This run uses the IHP SG13G2 PDK with a modified .lib file. The gates' delay, capacitance and power values were changed, so the results differ from those of the original IHP SG13G2. The other PDK files (.lef, .gds, wire RC) are unchanged.

--- config.mk ---
export PLATFORM = ihp-sg13g2
export DESIGN_NAME = bcd_result_display
export DESIGN_NICKNAME = d
export VERILOG_FILES = /design/src/rtl/bcd_result_display.sv
export SDC_FILE = /design/constraint.sdc
export NUM_CORES = 1
export LEC_CHECK = 0
export ABC_AREA = 0
export BUFFER_PORTS_ARGS = -buffer_cell sg13g2_buf_2
export CORE_MARGIN = 20
export CORE_UTILIZATION = 45
export CTS_CLUSTER_DIAMETER = 80
export DETAILED_ROUTE_END_ITERATION = 12
export LIB_FILES = /design/modified/sg13g2_stdcell_typ_1p20V_25C.lib
export PLACE_DENSITY = 0.75
export SYNTH_ARGS = -nofsm -noshare
export SYNTH_HDL_FRONTEND = slang
export SYNTH_SLANG_ARGS = --single-unit
export TNS_END_PERCENT = 20
--- constraint.sdc ---
create_clock -name CLOCK_50 -period 0.8 [get_ports CLOCK_50]
set_input_delay 0 -clock CLOCK_50 [delete_from_list [all_inputs] [get_ports CLOCK_50]]
set_output_delay 0 -clock CLOCK_50 [all_outputs]
set_load 0.02 [all_outputs]
--- src/rtl/bcd_result_display.sv ---
// Captures a 3-digit BCD sum on a rising load edge and shows it on three 7-segment displays.
// Optional macro BCD_DISP_LZB_EN enables leading-zero blanking of the tens and hundreds digits.
module bcd_result_display #(
    parameter int unsigned BLINK_DIV = 25000000
) (
    input  logic       CLOCK_50,
    input  logic       reset_n,
    input  logic [8:0] vec_to_decimal,
    input  logic       load,
    output logic [6:0] HEX0,
    output logic [6:0] HEX1,
    output logic [6:0] HEX2,
    output logic       valid,
    output logic       err
);

    localparam int unsigned CntW = $clog2(BLINK_DIV);
    localparam logic [CntW-1:0] CntMax = CntW'(BLINK_DIV - 1);

    localparam logic [6:0] SegBlank = 7'h7F;
    localparam logic [6:0] SegE     = 7'b0000110;

    typedef enum logic [1:0] {StBlank, StShow, StError} state_e;

    state_e          state_q, state_d;
    logic            load_q;
    logic [8:0]      held_q, held_d;
    logic [CntW-1:0] cnt_q, cnt_d;
    logic            blink_q, blink_d;
    logic [6:0]      hex0_d, hex1_d, hex2_d;
    logic            valid_d, err_d;
    logic            capture;
    logic            bad_digit;

    function automatic logic [6:0] seg7(input logic [3:0] d);
        logic [6:0] s;
        case (d)
            4'd0:    s = 7'b1000000;
            4'd1:    s = 7'b1111001;
            4'd2:    s = 7'b0100100;
            4'd3:    s = 7'b0110000;
            4'd4:    s = 7'b0011001;
            4'd5:    s = 7'b0010010;
            4'd6:    s = 7'b0000010;
            4'd7:    s = 7'b1111000;
            4'd8:    s = 7'b0000000;
            4'd9:    s = 7'b0010000;
            default: s = SegBlank;
        endcase
        return s;
    endfunction

    assign capture   = load & ~load_q;
    assign bad_digit = (vec_to_decimal[7:4] > 4'd9) || (vec_to_decimal[3:0] > 4'd9);

    // Next state, held value and blink timer; any capture restarts the blink phase.
    always_comb begin
        state_d = state_q;
        held_d  = held_q;
        cnt_d   = '0;
        blink_d = 1'b0;
        if (capture) begin
            held_d = vec_to_decimal;
            if (bad_digit) begin
                state_d = StError;
                blink_d = 1'b1;
            end else begin
                state_d = StShow;
            end
        end else if (state_q == StError) begin
            blink_d = blink_q;
            if (cnt_q == CntMax) begin
                cnt_d   = '0;
                blink_d = ~blink_q;
            end else begin
                cnt_d = cnt_q + CntW'(1);
            end
        end
    end

    // Display decode from registered state only, so outputs never see the inputs directly.
    always_comb begin
        hex0_d  = SegBlank;
        hex1_d  = SegBlank;
        hex2_d  = SegBlank;
        valid_d = 1'b0;
        err_d   = 1'b0;
        case (state_q)
            StShow: begin
                hex0_d  = seg7(held_q[3:0]);
                hex1_d  = seg7(held_q[7:4]);
                hex2_d  = held_q[8] ? seg7(4'd1) : seg7(4'd0);
                valid_d = 1'b1;
`ifdef BCD_DISP_LZB_EN
                if (!held_q[8]) begin
                    hex2_d = SegBlank;
                    if (held_q[7:4] == 4'd0) begin
                        hex1_d = SegBlank;
                    end
                end
`endif
            end
            StError: begin
                hex0_d = SegE;
                err_d  = blink_q;
            end
            default: ;
        endcase
    end

    always_ff @(posedge CLOCK_50) begin
        if (!reset_n) begin
            state_q <= StBlank;
            held_q  <= '0;
            load_q  <= 1'b1;
            cnt_q   <= '0;
            blink_q <= 1'b0;
            HEX0    <= SegBlank;
            HEX1    <= SegBlank;
            HEX2    <= SegBlank;
            valid   <= 1'b0;
            err     <= 1'b0;
        end else begin
            state_q <= state_d;
            held_q  <= held_d;
            load_q  <= load;
            cnt_q   <= cnt_d;
            blink_q <= blink_d;
            HEX0    <= hex0_d;
            HEX1    <= hex1_d;
            HEX2    <= hex2_d;
            valid   <= valid_d;
            err     <= err_d;
        end
    end

endmodule

--- ihp-sg13g2_excerpts/config.mk ---
# From ihp-sg13g2/config.mk (excerpt)
# The design's config.mk overrides what is set with ?=.
export DONT_USE_CELLS += \
sg13g2_lgcp_1 \
sg13g2_sighold \
sg13g2_slgcp_1 \
sg13g2_dfrbp_2
export IO_PLACER_V ?= Metal2
export IO_PLACER_H ?= Metal3
export CORE_MARGIN ?= 17.5
export PLACE_DENSITY ?= 0.65
export MIN_ROUTING_LAYER    ?= Metal2
export MAX_ROUTING_LAYER    ?= Metal5
--- ihp-sg13g2_excerpts/tech.lef ---
# From ihp-sg13g2/lef/sg13g2_tech.lef (excerpt)
LAYER Metal2
  TYPE ROUTING ;
  DIRECTION VERTICAL ;
  PITCH 0.48 ;
  WIDTH 0.20 ;
END Metal2
LAYER Metal3
  TYPE ROUTING ;
  DIRECTION HORIZONTAL ;
  PITCH 0.42 ;
  WIDTH 0.20 ;
END Metal3
LAYER Metal4
  TYPE ROUTING ;
  DIRECTION VERTICAL ;
  PITCH 0.48 ;
  WIDTH 0.20 ;
END Metal4
LAYER Metal5
  TYPE ROUTING ;
  DIRECTION HORIZONTAL ;
  PITCH 0.42 ;
  WIDTH 0.20 ;
END Metal5
# From ihp-sg13g2/lef/sg13g2_stdcell.lef (excerpt)
SITE CoreSite
  CLASS CORE ;
  SIZE 0.48 BY 3.78 ;
END CoreSite
--- ihp-sg13g2_excerpts/setRC.tcl ---
# From ihp-sg13g2/setRC.tcl (excerpt)
# Resistance in kohm and capacitance in pF, per um of wire. Final timing uses extracted values instead.
set_layer_rc -layer Metal2 -resistance 2.53519E-03 -capacitance 1.69121E-04
set_layer_rc -layer Metal3 -resistance 1.54329E-03 -capacitance 1.82832E-04
set_layer_rc -layer Metal4 -resistance 6.31424E-04 -capacitance 1.66454E-04
set_layer_rc -layer Metal5 -resistance 6.84051E-04 -capacitance 8.57431E-05
set_wire_rc -signal -resistance 2.07259E-03 -capacitance 1.73072E-04
set_wire_rc -clock -resistance 2.48603E-03 -capacitance 1.44812E-04
--- ihp-sg13g2_excerpts/modified/cells.lib ---
/* modified .lib: these are not the original PDK's values */
/* An excerpt, not the whole library; the values are the modified ones that the flow read. It holds,
   for a selection of cell families, the type with the most total area after synthesis of run 1.
   Some cells of the worst setup path after layout of run 1 are included. Some of that path's arcs
   have their delay table, with only the index points near the path's slews and loads. Where several
   tables fit an arc's edges, the slowest sets its delay; tables that set no delay on this path are
   left out. The other tables are samples, cut to their first index points. Other cells, attributes
   and tables are omitted. */
/* /design/modified/sg13g2_stdcell_typ_1p20V_25C.lib (modified) */
library (sg13g2_stdcell_typ_1p20V_25C) {
  delay_model : table_lookup;
  capacitive_load_unit (1,pf);
  leakage_power_unit : "1pW";
  time_unit : "1ns";
  voltage_unit : "1V";
  input_threshold_pct_fall : 50;
  input_threshold_pct_rise : 50;
  nom_voltage : 1.2;
  output_threshold_pct_fall : 50;
  output_threshold_pct_rise : 50;
  slew_lower_threshold_pct_fall : 20;
  slew_lower_threshold_pct_rise : 20;
  slew_upper_threshold_pct_fall : 80;
  slew_upper_threshold_pct_rise : 80;
  power_lut_template (POWER_7x7ds1) {
    variable_1 : input_transition_time;
    variable_2 : total_output_net_capacitance;
  }
  lu_table_template (TIMING_DELAY_7x7ds1) {
    variable_1 : input_net_transition;
    variable_2 : total_output_net_capacitance;
  }
  power_lut_template (passive_POWER_7x1ds1) {
    variable_1 : input_transition_time;
  }
  cell (sg13g2_a21oi_1) {
    area : 9.072;
    cell_leakage_power : 175.15;
    pin (Y) {
      direction : "output";
      function : "!((A1*A2)+B1)";
      max_capacitance : 0.3;
      timing () {
        related_pin : "A1";
        timing_sense : negative_unate;
        timing_type : combinational;
        cell_rise (TIMING_DELAY_7x7ds1) {
          index_1 ("0.0186, 0.0966, 0.174");
          index_2 ("0.001, 0.0234");
          values ( \
            "0.0286152, 0.109009", \
            "0.0443152, 0.128809", \
            "0.0529093, 0.145456" \
          );
        }
      }
    }
    pin (A1) {
      direction : "input";
      capacitance : 0.00277281;
    }
    pin (A2) {
      direction : "input";
      capacitance : 0.00280553;
    }
    pin (B1) {
      direction : "input";
      capacitance : 0.00264803;
    }
  }
  cell (sg13g2_and2_1) {
    area : 9.072;
    cell_leakage_power : 147.243;
    pin (X) {
      direction : "output";
      function : "(A*B)";
      max_capacitance : 0.3;
      timing () {
        related_pin : "A";
        timing_sense : positive_unate;
        timing_type : combinational;
        cell_rise (TIMING_DELAY_7x7ds1) {
          index_1 ("0.0186, 0.0966, 0.174");
          index_2 ("0.001, 0.0234, 0.039");
          values ( \
            "0.0377896, 0.0769967, 0.101907", \
            "0.0561377, 0.0958996, 0.120767", \
            "0.0681783, 0.108411, 0.133407" \
          );
        }
      }
    }
    pin (A) {
      direction : "input";
      capacitance : 0.00223745;
    }
    pin (B) {
      direction : "input";
      capacitance : 0.00223179;
    }
  }
  cell (sg13g2_buf_16) {
    area : 45.36;
    cell_leakage_power : 2964.73;
    pin (X) {
      direction : "output";
      function : "A";
      max_capacitance : 4.8;
    }
    pin (A) {
      direction : "input";
      capacitance : 0.0136399;
    }
  }
  cell (sg13g2_buf_2) {
    area : 9.072;
    pin (X) {
      direction : "output";
      function : "A";
      max_capacitance : 0.6;
      timing () {
        related_pin : "A";
        timing_sense : positive_unate;
        timing_type : combinational;
        cell_rise (TIMING_DELAY_7x7ds1) {
          index_1 ("0.0186, 0.0966");
          index_2 ("0.001, 0.0468, 0.078");
          values ( \
            "0.0403692, 0.0908654, 0.122376", \
            "0.067326, 0.118601, 0.150077" \
          );
        }
      }
    }
    pin (A) {
      direction : "input";
      capacitance : 0.00209541;
    }
  }
  cell (sg13g2_dfrbpq_1) {
    area : 48.9888;
    cell_leakage_power : 1194.61;
    pin (Q) {
      direction : "output";
      function : "IQ";
      max_capacitance : 0.3;
    }
    pin (CLK) {
      direction : "input";
      capacitance : 0.00207726;
      internal_power () {
        rise_power (passive_POWER_7x1ds1) {
          index_1 ("0.0186, 0.0966");
          values ( \
            "0.00850604, 0.00820859" \
          );
        }
      }
    }
    pin (D) {
      direction : "input";
      capacitance : 0.00106471;
    }
    pin (RESET_B) {
      direction : "input";
      capacitance : 0.00381499;
    }
    ff (IQ,IQN) {
      clear : "RESET_B'";
      clocked_on : "CLK";
      next_state : "D";
    }
  }
  cell (sg13g2_dfrbpq_2) {
    area : 50.8032;
    pin (Q) {
      direction : "output";
      function : "IQ";
      max_capacitance : 0.6;
      timing () {
        related_pin : "CLK";
        timing_sense : non_unate;
        timing_type : rising_edge;
        cell_rise (TIMING_DELAY_7x7ds1) {
          index_1 ("0.0186, 0.0966");
          index_2 ("0.001, 0.0468");
          values ( \
            "0.165804, 0.236853", \
            "0.202978, 0.274017" \
          );
        }
      }
    }
    pin (CLK) {
      direction : "input";
      capacitance : 0.00208429;
    }
    pin (D) {
      direction : "input";
      capacitance : 0.00106746;
    }
    pin (RESET_B) {
      direction : "input";
      capacitance : 0.00384804;
    }
    ff (IQ,IQN) {
      clear : "RESET_B'";
      clocked_on : "CLK";
      next_state : "D";
    }
  }
  cell (sg13g2_inv_1) {
    area : 5.4432;
    cell_leakage_power : 123.486;
    pin (Y) {
      direction : "output";
      function : "!(A)";
      max_capacitance : 0.3;
      timing () {
        related_pin : "A";
        timing_sense : negative_unate;
        timing_type : combinational;
        cell_rise (TIMING_DELAY_7x7ds1) {
          index_1 ("0.0186, 0.0966, 0.174");
          index_2 ("0.001, 0.0234");
          values ( \
            "0.0121332, 0.0500892", \
            "0.0235017, 0.0751536", \
            "0.029181, 0.0950077" \
          );
        }
      }
    }
    pin (A) {
      direction : "input";
      capacitance : 0.00206456;
    }
  }
  cell (sg13g2_mux2_1) {
    area : 18.144;
    cell_leakage_power : 497.605;
    pin (X) {
      direction : "output";
      function : "(!S*A0)+(S*A1)";
      max_capacitance : 0.3;
      timing () {
        related_pin : "A0";
        timing_sense : positive_unate;
        timing_type : combinational;
        cell_rise (TIMING_DELAY_7x7ds1) {
          index_1 ("0.0186, 0.0966");
          index_2 ("0.001, 0.0234, 0.039");
          values ( \
            "0.0536561, 0.101618, 0.131766", \
            "0.0777754, 0.125964, 0.156177" \
          );
        }
      }
    }
    pin (A0) {
      direction : "input";
      capacitance : 0.00230786;
    }
    pin (A1) {
      direction : "input";
      capacitance : 0.00239423;
    }
    pin (S) {
      direction : "input";
      capacitance : 0.00419176;
    }
  }
  cell (sg13g2_nand2_1) {
    area : 7.2576;
    cell_leakage_power : 173.053;
    pin (Y) {
      direction : "output";
      function : "!(A*B)";
      max_capacitance : 0.3;
      internal_power () {
        related_pin : "B";
        rise_power (POWER_7x7ds1) {
          index_1 ("0.0186, 0.0966");
          index_2 ("0.001, 0.0234");
          values ( \
            "0.00120843, 0.00129983", \
            "0.00111393, 0.0012155" \
          );
        }
      }
    }
    pin (A) {
      direction : "input";
      capacitance : 0.00202015;
    }
    pin (B) {
      direction : "input";
      capacitance : 0.00208468;
    }
  }
  cell (sg13g2_nand3_1) {
    area : 9.072;
    pin (Y) {
      direction : "output";
      function : "!(A*B*C)";
      max_capacitance : 0.3;
      timing () {
        related_pin : "A";
        timing_sense : negative_unate;
        timing_type : combinational;
        cell_fall (TIMING_DELAY_7x7ds1) {
          index_1 ("0.0186, 0.0966, 0.174");
          index_2 ("0.001, 0.0234, 0.039");
          values ( \
            "0.0267971, 0.109948, 0.166717", \
            "0.0423466, 0.132419, 0.189511", \
            "0.0522363, 0.153921, 0.212142" \
          );
        }
      }
    }
    pin (A) {
      direction : "input";
      capacitance : 0.00201584;
    }
    pin (B) {
      direction : "input";
      capacitance : 0.00210664;
    }
    pin (C) {
      direction : "input";
      capacitance : 0.00208542;
    }
  }
  cell (sg13g2_nor2_2) {
    area : 10.8864;
    cell_leakage_power : 298.55;
    pin (Y) {
      direction : "output";
      function : "!(A+B)";
      max_capacitance : 0.3;
    }
    pin (A) {
      direction : "input";
      capacitance : 0.00400429;
    }
    pin (B) {
      direction : "input";
      capacitance : 0.00386698;
    }
  }
  cell (sg13g2_nor3_2) {
    area : 16.3296;
    pin (Y) {
      direction : "output";
      function : "!(A+B+C)";
      max_capacitance : 0.6;
      timing () {
        related_pin : "B";
        timing_sense : negative_unate;
        timing_type : combinational;
        cell_rise (TIMING_DELAY_7x7ds1) {
          index_1 ("0.0186, 0.0966");
          index_2 ("0.001, 0.0468");
          values ( \
            "0.0640505, 0.266701", \
            "0.0883512, 0.295503" \
          );
        }
      }
    }
    pin (A) {
      direction : "input";
      capacitance : 0.00397419;
    }
    pin (B) {
      direction : "input";
      capacitance : 0.00396874;
    }
    pin (C) {
      direction : "input";
      capacitance : 0.00384458;
    }
  }
  cell (sg13g2_o21ai_1) {
    area : 9.072;
    cell_leakage_power : 135.505;
    pin (Y) {
      direction : "output";
      function : "!((A1+A2)*B1)";
      max_capacitance : 0.3;
      timing () {
        related_pin : "A1";
        timing_sense : negative_unate;
        timing_type : combinational;
        cell_rise (TIMING_DELAY_7x7ds1) {
          index_1 ("0.0186, 0.0966");
          index_2 ("0.001, 0.0234, 0.039");
          values ( \
            "0.0634994, 0.212446, 0.314435", \
            "0.0905809, 0.24323, 0.345488" \
          );
        }
      }
      internal_power () {
        related_pin : "B1";
        rise_power (POWER_7x7ds1) {
          index_1 ("0.0186, 0.0966");
          index_2 ("0.001, 0.0234, 0.039");
          values ( \
            "0.00177792, 0.00231708, 0.00230907", \
            "0.00161691, 0.00206929, 0.0021102" \
          );
        }
      }
    }
    pin (A1) {
      direction : "input";
      capacitance : 0.00296696;
    }
    pin (A2) {
      direction : "input";
      capacitance : 0.00293973;
    }
    pin (B1) {
      direction : "input";
      capacitance : 0.00282447;
    }
  }
  cell (sg13g2_or2_1) {
    area : 9.072;
    cell_leakage_power : 157.406;
    pin (X) {
      direction : "output";
      function : "(A+B)";
      max_capacitance : 0.3;
      timing () {
        related_pin : "A";
        timing_sense : positive_unate;
        timing_type : combinational;
        cell_rise (TIMING_DELAY_7x7ds1) {
          index_1 ("0.0186, 0.0966");
          index_2 ("0.001, 0.0234");
          values ( \
            "0.0394567, 0.0856387", \
            "0.0654713, 0.11202" \
          );
        }
      }
    }
    pin (A) {
      direction : "input";
      capacitance : 0.00175281;
    }
    pin (B) {
      direction : "input";
      capacitance : 0.00163096;
    }
  }
  cell (sg13g2_tiehi) {
    area : 7.2576;
    cell_leakage_power : 131.229;
    pin (L_HI) {
      direction : "output";
      function : "1";
    }
  }
  cell (sg13g2_xnor2_1) {
    area : 14.5152;
    pin (Y) {
      direction : "output";
      function : "!(A^B)";
      max_capacitance : 0.3;
      timing () {
        related_pin : "A";
        timing_sense : positive_unate;
        timing_type : combinational;
        when : "B";
        cell_rise (TIMING_DELAY_7x7ds1) {
          index_1 ("0.0186, 0.0966, 0.174");
          index_2 ("0.001, 0.0234, 0.039");
          values ( \
            "0.0634446, 0.122586, 0.160221", \
            "0.0904017, 0.1504, 0.18822", \
            "0.108841, 0.169806, 0.207773" \
          );
        }
      }
    }
    pin (A) {
      direction : "input";
      capacitance : 0.00416012;
    }
    pin (B) {
      direction : "input";
      capacitance : 0.00376535;
    }
  }
  cell (sg13g2_xor2_1) {
    area : 14.5152;
    cell_leakage_power : 356.697;
    pin (X) {
      direction : "output";
      function : "(A^B)";
      max_capacitance : 0.3;
    }
    pin (A) {
      direction : "input";
      capacitance : 0.0042515;
    }
    pin (B) {
      direction : "input";
      capacitance : 0.00380035;
    }
  }
}
# results with the modified .lib
# Use of the excerpt's cells after synthesis of run 1
synth_cells_by_type:
  columns: ["cell_type", "count", "area_um2"]
  rows:
  - ["dfrbpq_1", 63, 3086.3]
  - ["o21ai_1", 27, 244.9]
  - ["nand2_1", 32, 232.2]
  - ["xor2_1", 16, 232.2]
  - ["nor2_2", 20, 217.7]
  - ["a21oi_1", 16, 145.2]
  - ["xnor2_1", 9, 130.6]
  - ["nand3_1", 14, 127.0]
  - ["buf_16", 2, 90.7]
  - ["mux2_1", 5, 90.7]
  - ["and2_1", 6, 54.4]
  - ["inv_1", 10, 54.4]
  - ["or2_1", 5, 45.4]
  - ["nor3_2", 2, 32.7]
  - ["buf_2", 3, 27.2]
  - ["tiehi", 1, 7.3]
  - ["types not in the excerpt (14)", 70, 685.8]
  - ["all cells", 301, 5504.9]

# Worst setup path after layout of run 1, arc by arc
# With extracted wires. A load is pins plus wire; the timer also models wire resistance, so a delay can differ from the table's value at that load.
layout_path_start:
  path_type: "reg-to-reg"
  launch_clk_at_ns: 0.2075
layout_path_arcs:
  columns: ["cell_type", "pins", "edges", "wire_delay_in_ns", "in_slew_ns", "fanout", "output_load_pF", "cell_delay_ns", "t_out_ns"]
  rows:
  - ["dfrbpq_2", "CLK to Q", "rise to rise", 0.0000, 0.0194, 2, 0.0169, 0.1909, 0.3984]
  - ["buf_8", "A to X", "rise to rise", 0.0002, 0.0467, 3, 0.0158, 0.0542, 0.4527]
  - ["nand3_1", "A to Y", "rise to fall", 0.0001, 0.0162, 2, 0.0117, 0.0658, 0.5186]
  - ["nor3_2", "B to Y", "fall to rise", 0.0002, 0.0717, 2, 0.0088, 0.1155, 0.6343]
  - ["buf_2", "A to X", "rise to rise", 0.0001, 0.0916, 5, 0.0212, 0.0880, 0.7224]
  - ["nor2b_2", "B_N to Y", "rise to rise", 0.0004, 0.0395, 1, 0.0050, 0.0997, 0.8225]
  - ["xnor2_1", "A to Y", "rise to rise", 0.0000, 0.0389, 1, 0.0054, 0.0820, 0.9045]
  - ["nor2_2", "A to Y", "rise to fall", 0.0000, 0.0645, 1, 0.0023, 0.0402, 0.9448]
layout_path_end:
  t_arrival_ns: 0.9448
  t_required_ns: 0.8935
  path_slack_ns: -0.0513

# results with the modified .lib
==> impl_results.md, run 1 <==
- Full die area: 0.0227 mm^2
- GR peak layer: Metal2
- Post-synth top area cell: dfrbpq_1
- Largest net degree at the start of global routing: 17
- Routed Wire Length: 8.71 mm
- Mapped Cells: 301
- Initial antenna violation count: 0
- Worst Max-Slew Pin Slew: 0.146 ns
- Top cell type's share of synthesized area: 0.561
- Lkg Pwr: 714 nW
- Metal2 Use GR: 0.146
- Overflow after GRT: 0
- Synth warn: 1
- Die height: 151 um
- Final setup vio count: 25
- First-pass GRT wire length: 14.4 mm
- Sum Neg Setup Slack: -0.450 ns
- # Taps: 0
- Drt initial violations: 156
- Clk pin slew, worst setup/hold paths: 0.02 ns
- Switching pwr: 0.919 mW
- Sink Count: 63
- Vias in the first global route: 2,444
- Logic pwr share: 0.041
- CP required: 0.89 ns
- PwrDens: 778 mW/mm^2
- Max-fanout violation count: 1
- Metal3 Use GR: 0.0895
- Antenna-violating nets left: 0
- Vias per cell: 4.92
- Skew final: 0.00535 ns
- Hold Path Stages: 4
- RD Place Congestion: 0.494
- Final nets: 475
- Tcrit/Tclk final: 1.06
- TritonCTS Buffers: 17
- Final Hold Fails: 0
- Status: finished with violations
- Metal4 GRT Util: 0
- CTS root buffer: buf_4
- RSZ-0062 raised after global routing: true
- Dpl hpwl: 6.53 mm
- Critical Path Fanout Max: 5
- Util after Layout: 0.617
- FMAX: 1.17 GHz
- Failing checks: fanout limit, setup timing
- Main synth FF type: dfrbpq_1
- R2R cell count: 7
- Sequential group share of total power: 0.585
- Synth cell types: 30
- Max-cap violations: 0
- Critical path class: flip-flop to flip-flop
- Metal3 wire len: 3.62 mm
- Pins Over Slew Limit: 0
- Core area: 0.0117 mm^2
- DR pass1 iterations: 4
- Layout fillers: 601
- GR Util All Layers: 0.0572
- Dominant cells by area after synthesis: dfrbpq_1 56%, o21ai_1 4.4%, nand2_1 4.2%
- Layout overhead on the synthesized area: 31.0%
- Htree depth: 4
- IO Count: 35
- Num rows: 28
- Mean post-synth cell area: 18.3 um^2
- Antenna cells: 0
- Max clock buf depth: 2
- Slew headroom: 0.942
- Internal Power: 4.69 mW
- Metal2 WL: 4.95 mm
- Post-synthesis sequential area ratio: 0.561
- Post-Layout Cell Count: 476
- Worst Setup End Kind: flip-flop
- Clk pwr share: 0.374
- Crit path DAT: 0.94 ns
- Die Width: 151 um
- Fin worst setup slack: -0.0513 ns
- Register bit count reported by yosys: 63
- Drt drc: 0
- Max rail drop VDD: 7.55 mV
- Routed vias: 2,341
- IO buf count: 33
- Placed instance count: 431
- Startpoint Class: flip-flop
- Mapped Area: 0.00550 mm^2
- Post-DR wirelength/cell: 18.3 um
- CTS tree: done
- Share of cells above drive strength 1: 0.216
- Worst skew pair latency: 0.21 ns
- Post-layout min period: 0.851 ns
- Initial Util: 0.471
- Metal4 wire length: 138 um
- Switching share of power: 0.164
- Worst Hold Class: input pin to flip-flop
-- metrics by stage --
step                cell area, um^2  total power, mW  hold WS, ns  worst slack (ns)
floorplan                      5960             3.44       0.0699           -0.0243
global placement               6420             3.50        0.118           -0.0440
detailed placement             6420             3.50        0.120           -0.0470
CTS                            7110             5.66       0.0203           -0.0403
global route                   7210             5.85       0.0213            -0.121
finish                         7210             5.61       0.0301           -0.0513
-- cell type report --
type | count | area (um^2) | area share
Tie cell | 64 | 464 | 0.0644
Sequential cell | 63 | 3090 | 0.429
Multi-Input combinational cell | 208 | 2150 | 0.299
Clock buffer | 32 | 503 | 0.0697
Inverter | 10 | 56.2 | 0.00780
Timing Repair Buffer | 99 | 940 | 0.130
-- placed cells by master, fill, tap and decap left out, types with 7 or more instances in the layout --
master,instances
tiehi,64
dfrbpq_1,59
buf_1,59
buf_2,43
nand2_1,30
o21ai_1,27
nor2_2,21
buf_8,21
a21oi_1,16
nor2_1,16
xor2_1,16
nand3_1,14
inv_1,9
nand4_1,9
xnor2_1,9
dlygate4sd3_1,7
-- power by group through the flow --
stage / Combinational (mW) / Sequential, mW / Clock [mW]
6_report: 0.229 / 3.29 / 2.10
3_3_place_gp: 0.194 / 3.30 / 0
5_1_grt: 0.263 / 3.29 / 2.30
4_1_cts: 0.219 / 3.29 / 2.15
2_1_floorplan: 0.134 / 3.31 / 0
3_5_place_dp: 0.199 / 3.30 / 0
-- what timing repair did --
item | in CTS | in global routing
endpoints found under the setup margin | 26 | 33
gates resized for setup | 10 | 17
pin swaps | 11 | 18
setup buffers | 4 | 2
hold endpoints to repair | 9 | 0
hold buffers | 7 | 0
-- synth_stat cells, types with 2 or more instances --
library cell	n
buf_1	12
nand2_1	32
dfrbpq_1	63
buf_16	2
nand4_1	9
nor4_2	2
a21o_1	4
xnor2_1	9
a21oi_1	16
and3_1	3
xor2_1	16
nor2_1	17
nand3b_1	2
nand2b_1	7
o21ai_1	27
buf_2	3
nor3_2	2
nor2b_1	9
nor2_2	20
and2_1	6
nand3_1	14
or2_1	5
mux2_1	5
inv_1	10
-- worst max-delay path, cell delays in order, from the launching register on --
cell and delay, ns:
dfrbpq_2 0.19, buf_8 0.05, nand3_1 0.07, nor3_2 0.12
buf_2 0.09, nor2b_2 0.10, xnor2_1 0.08, nor2_2 0.04
-- path summary, 6_finish.rpt --
path / to / from / slack, ns
worst min-delay path: held_q[1]$_SDFFE_PN0P_ / vec_to_decimal[1] / 0.03
worst max-delay path: cnt_q[12]$_SDFF_PP0_ / cnt_q[8]$_SDFF_PP0_ / -0.05
worst max register to register: cnt_q[12]$_SDFF_PP0_ / cnt_q[8]$_SDFF_PP0_ / -0.05
worst min register to register: HEX0[1]$_SDFF_PN1_ / flip-flop / 0.23
-- routing by layer --
layer / vias up / part of all wire
Metal2: 996 / 0.57
Metal3: 28 / 0.42
Metal1: 1317 / -
Metal5: - / 0
Metal4: 0 / 0.016
-- cell families (layout without fill, tap and decap cells) --
| kind of cell | Yosys count | after routing | share of synthesized area |
|---|---|---|---|
| DFF | 63 | 63 | 0.561 |
| other | 1 | 64 | 0.00132 |
| buffers and inverters | 29 | 141 | 0.0541 |
| muxes | 5 | 5 | 0.0165 |
| and+or+nand+nor | 130 | 130 | 0.220 |
| AOI/OAI and AO/OA | 48 | 48 | 0.0821 |
| xor gates and xnor gates | 25 | 25 | 0.0659 |
No activity file was read; power rests on OpenSTA's default activity.
==> run 2, diff against run 1 <==
--- a/config.mk
+++ b/config.mk
@@ -8,11 +8,11 @@
 export ABC_AREA = 0
 export BUFFER_PORTS_ARGS = -buffer_cell sg13g2_buf_2
 export CORE_MARGIN = 20
-export CORE_UTILIZATION = 45
+export CORE_UTILIZATION = 52
 export CTS_CLUSTER_DIAMETER = 80
 export DETAILED_ROUTE_END_ITERATION = 12
 export LIB_FILES = /design/modified/sg13g2_stdcell_typ_1p20V_25C.lib
-export PLACE_DENSITY = 0.75
+export PLACE_DENSITY = 0.84
 export SYNTH_ARGS = -nofsm -noshare
 export SYNTH_HDL_FRONTEND = slang
 export SYNTH_SLANG_ARGS = --single-unit
# results with the modified .lib
==> impl_results.md, run 2 (synthesis results as in run 1) <==
- Initial antenna violation count: 0
- Initial Util: 0.545
- Design area: 0.00717 mm^2
- IO Count: 35
- R2R cell count: 7
- Placed inst area: 0.00643 mm^2
- Die height: 143 um
- Num rows: 26
- IO buf count: 33
- Routed vias: 2,423
- CP required: 0.89 ns
- Logic pwr share: 0.042
- Htree depth: 4
- Status: finished with violations
- RR Startpoint: cnt_q[8]$_SDFF_PP0_
- RSZ-0062 raised after global routing: true
- Vias in the first global route: 2,369
- Worst Max-Slew Pin Slew: 0.150 ns
- Drt drc: 0
- Drt initial violations: 134
- Tcrit/Tclk final: 1.06
- Hold endpoint: held_q[0]$_SDFFE_PN0P_
- FMAX: 1.18 GHz
- # Taps: 0
- Post-layout min period: 0.844 ns
- Crit path DAT: 0.93 ns
- Clk pin slew, worst setup/hold paths: 0.02 ns
- Critical path class: flip-flop to flip-flop
- PnR Total Power: 5.62 mW
- Most frequent cells in the layout: 64 x tiehi, 60 x dfrbpq_1, 56 x buf_1
- Lkg Pwr: 502 nW
- Worst reg2reg path endpoint: cnt_q[13]$_SDFF_PP0_
- Failing checks: fanout limit, setup timing
- Antenna-violating nets left: 0
- Hold Path Stages: 4
- Skew final: 0.00295 ns
- TritonCTS Buffers: 17
- Switching share of power: 0.165
- Layout overhead on the synthesized area: 30.2%
- Post-DR wirelength/cell: 19.6 um
- Max-cap violations: 0
- PwrDens: 785 mW/mm^2
- GR Util All Layers: 0.0666
- Critical Path Fanout Max: 5
- Worst Setup End Kind: flip-flop
- CTS tree: done
- Placed instance count: 432
- Clk pwr share: 0.373
- Reg2Reg Setup Slack: -0.04 ns
- CP max stage cell: dfrbpq_2
- Startpoint Class: flip-flop
- Largest net degree at the start of global routing: 17
- Critical Path, Cell by Cell: buf_2 > nand3_1 > nor3_2 > buf_2 > nand4_1 > xor2_1 > nor2_2
- Worst skew pair latency: 0.21 ns
- Vias per cell: 5.10
- Switching pwr: 0.927 mW
- Sequential group share of total power: 0.585
- Overflow after GRT: 0
- Max rail drop VDD: 6.19 mV
- Pins Over Slew Limit: 0
- RD Place Congestion: 0.505
- Worst Hold Class: input pin to flip-flop
- Internal Power: 4.70 mW
- Most Frequent Cell on Critical Path: buf_2
- Final Hold Fails: 0
- CTS root buffer: buf_4
- Dpl hpwl: 6.79 mm
- First-pass GRT wire length: 14.7 mm
- Die Width: 143 um
- Routed Wire Length: 9.31 mm
- Core area: 0.0101 mm^2
- Full die area: 0.0204 mm^2
- Sink Count: 63
- Max-fanout violation count: 1
- Final nets: 474
- Commonest non-fill, non-tap cell in the layout: tiehi
- Max clock buf depth: 2
- DR pass1 iterations: 4
- Post-Layout Cell Count: 475
- Slew headroom: 0.940
- Antenna cells: 0
- Final setup vio count: 22
- Slowest stage delay, CP: 0.18 ns
- Worst hold start: vec_to_decimal[0]
- Fin worst setup slack: -0.0445 ns
- Share of cells above drive strength 1: 0.215
## run 2: worst max-delay path: cells and delay by family (launching register included)
family	cells	cell delay [ns]
XOR/XNOR	1	0.10
AND/OR/NAND/NOR	4	0.31
flip-flops	1	0.18
buffers and inverters	2	0.14
## run 2: cell type report
type | count | area (um^2)
Fill cell | 452 | 2930
Clock buffer | 32 | 503
Tie cell | 64 | 464
Multi-Input combinational cell | 208 | 2150
Timing Repair Buffer | 98 | 900
Sequential cell | 63 | 3090
Inverter | 10 | 56.2
## run 2: worst max-delay path by stage
| stage | to | slack (ns) | depth (start not counted) | startpoint |
|---|---|---|---|---|
| global route | blink_q$_SDFFE_PN0P_ | -0.12 | 6 | cnt_q[8]$_SDFF_PP0_ |
| detailed placement | cnt_q[24]$_SDFF_PP0_ | -0.06 | 7 | cnt_q[8]$_SDFF_PP0_ |
| CTS | cnt_q[24]$_SDFF_PP0_ | -0.06 | 7 | cnt_q[1]$_SDFF_PP0_ |
| floorplan | cnt_q[15]$_SDFF_PP0_ | -0.02 | 8 | cnt_q[0]$_SDFF_PP0_ |
| global placement | cnt_q[14]$_SDFF_PP0_ | -0.007 | 7 | cnt_q[3]$_SDFF_PP0_ |
| finish | cnt_q[13]$_SDFF_PP0_ | -0.04 | 7 | cnt_q[8]$_SDFF_PP0_ |
## run 2: power groups by stage
stage | Combinational [mW] | Sequential [mW] | Clock [mW]
after floorplan | 0.134 | 3.31 | 0
after global placement | 0.192 | 3.30 | 0
after detailed placement | 0.199 | 3.30 | 0
after CTS | 0.222 | 3.29 | 2.15
after global routing | 0.264 | 3.29 | 2.29
final | 0.237 | 3.29 | 2.10
## run 2: per-layer routing
metal,track usage,vias to the layer above,wire length [um]
Metal1,-,1318,-
Metal2,0.197,1035,5920
Metal3,0.0830,68,3040
Metal4,0.000695,2,332
Metal5,0,-,6
## run 2: through the flow
stage | setup WS, ns | hold WS, ns | util | TNS [ns]
floorplan | -0.0243 | 0.0699 | - | -0.466
global placement | -0.00689 | 0.117 | 0.637 | -0.0586
detailed placement | -0.0642 | 0.119 | 0.637 | -1.14
CTS | -0.0556 | 0.0106 | 0.703 | -0.954
global route | -0.120 | 0.0121 | 0.710 | -2.16
finish | -0.0445 | 0.0213 | 0.710 | -0.419
## run 2: what timing repair did
item / in CTS / in global routing
hold endpoints to repair: 13 / 0
resized for setup: 8 / 13
hold buffers: 8 / 0
endpoints found under the setup margin: 28 / 32
pin swaps: 9 / 14
cloned: 0 / 0
setup buffers: 1 / 2
==> run 3, diff against run 2 <==
--- a/config.mk
+++ b/config.mk
@@ -6,8 +6,7 @@
 export NUM_CORES = 1
 export LEC_CHECK = 0
 export ABC_AREA = 0
-export BUFFER_PORTS_ARGS = -buffer_cell sg13g2_buf_2
-export CORE_MARGIN = 20
+export BUFFER_PORTS_ARGS = -buffer_cell sg13g2_buf_4
 export CORE_UTILIZATION = 52
 export CTS_CLUSTER_DIAMETER = 80
 export DETAILED_ROUTE_END_ITERATION = 12
# results with the modified .lib
==> impl_results.md, run 3 (synthesis results as in run 1) <==
- RD Place Congestion: 0.495
- Skew final: 0.00217 ns
- Most frequent cells in the layout: 67 x buf_1, 64 x tiehi, 62 x dfrbpq_1
- Buf/Inv on CP: 3
- Die Width: 138 um
- Final Hold Fails: 0
- Post-layout min period: 0.888 ns
- Routed vias: 2,460
- Metal2 WL: 5.79 mm
- Failing checks: fanout limit, setup timing
- Final setup vio count: 25
- Critical Path Fanout Max: 6
- Slew headroom: 0.930
- IO buf count: 33
- CP max stage cell: dfrbpq_1
- Max rail drop VDD: 6.83 mV
- Initial Util: 0.548
- Full die area: 0.0190 mm^2
- # Taps: 0
- Multi-input logic area: 0.00212 mm^2
- Worst Setup End Kind: flip-flop
- Drt initial violations: 162
- Layout fillers: 452
- Die height: 138 um
- Metal4 wire length: 408 um
- Clk pin slew, worst setup/hold paths: 0.02 ns
- Antenna-violating nets left: 0
- Htree depth: 4
- Drt drc: 0
- Final nets: 481
- Largest net degree at the start of global routing: 17
- Vias in the first global route: 2,431
- Slowest stage delay, CP: 0.17 ns
- Commonest non-fill, non-tap cell in the layout: buf_1
- Overflow after GRT: 0
- Core area: 0.0100 mm^2
- PwrDens: 767 mW/mm^2
- Worst Max-Slew Pin Slew: 0.176 ns
- Hold Slack: 0.0150 ns
- CP required: 0.89 ns
- Max-fanout violation count: 1
- CTS root buffer: buf_4
- Fin worst setup slack: -0.0877 ns
- Worst Hold Class: input pin to flip-flop
- Tcrit/Tclk final: 1.11
- Max-cap violations: 0
- Crit path DAT: 0.97 ns
- Share of cells above drive strength 1: 0.185
- Startpoint Class: flip-flop
- Max clock buf depth: 2
- Antenna cells: 0
- Placed instance count: 431
- Vias per cell: 5.10
- Routed Wire Length: 9.09 mm
- DR pass1 iterations: 4
- CTS tree: done
- Critical Path, Cell by Cell: buf_2 > nand3_1 > nor3_2 > buf_2 > buf_1 > nand3_1 > xor2_1 > nor2_1
- Initial antenna violation count: 0
- First-pass GRT wire length: 14.7 mm
- GR Util All Layers: 0.0689
- Sink Count: 63
- Metal3 wire len: 2.87 mm
- FF+latch area: 0.00309 mm^2
- Critical path class: flip-flop to flip-flop
- Status: finished with violations
- Pins Over Slew Limit: 0
- Post-DR wirelength/cell: 18.9 um
- Delay-heaviest family, CP: simple AND/OR/NAND/NOR gates
- Lkg Pwr: 473 nW
- TritonCTS Buffers: 17
- IO Count: 35
- Post-Layout Cell Count: 482
- Dpl hpwl: 6.61 mm
- Num rows: 26
- FMAX: 1.13 GHz
- RSZ-0062 raised after global routing: true
- PnR Total Power: 5.62 mW
- Worst skew pair latency: 0.21 ns
- Layout overhead on the synthesized area: 33.1%
run 3: power by group:
part           internal (mW)  switching [mW]
registers               3.27          0.0188
clock network           1.33           0.754
logic                  0.106           0.140
total                   4.71           0.913
run 3: through the flow:
step | setup WS, ns | TNS (ns) | instance area, um^2 | util
final | -0.0877 | -1.25 | 7320 | 0.729
after global routing | -0.163 | -3.39 | 7320 | 0.729
after CTS | -0.0951 | -1.19 | 7280 | 0.724
after detailed placement | -0.0889 | -1.15 | 6600 | 0.657
after global placement | -0.0616 | -0.475 | 6600 | 0.657
after floorplan | -0.0243 | -0.466 | 5960 | -
run 3: cell type report:
class                      instances  area share
clock buffer                      32      0.0686
inverter                          10     0.00768
sequential                        63       0.422
multi-input combinational        208       0.289
timing repair buffer             105       0.149
tie                               64      0.0634
run 3: worst paths after layout:
path                  startpoint  cells past startpoint  slack, ns                     end
min            vec_to_decimal[0]                      4       0.02  held_q[0]$_SDFFE_PN0P_
min reg2reg            flip-flop                      1       0.23      HEX0[1]$_SDFF_PN1_
max reg2reg  cnt_q[8]$_SDFF_PP0_                      8      -0.09    cnt_q[23]$_SDFF_PP0_
max          cnt_q[8]$_SDFF_PP0_                      8      -0.09    cnt_q[23]$_SDFF_PP0_
run 3: tightest hold or removal path, stage by stage:
cell     delay (ns)
buf_4          0.04
mux2_1         0.07
nand2_1        0.03
inv_1          0.04
run 3: layer usage:
| metal | up-vias | track usage | share of wire |
|---|---|---|---|
| Metal1 | 1339 | - | - |
| Metal2 | 1039 | 0.208 | 0.64 |
| Metal3 | 80 | 0.0823 | 0.32 |
| Metal4 | 2 | 0.00170 | 0.045 |
| Metal5 | - | 0 | 0.0013 |
run 3: repair_timing:
item / in CTS / in global routing
setup buffers: 6 / 6
pin swaps: 9 / 9
hold buffers: 8 / 0
endpoints found under the setup margin: 26 / 32
cloned: 0 / 0
endpoints found under the hold margin: 16 / 0
resized for setup: 2 / 4
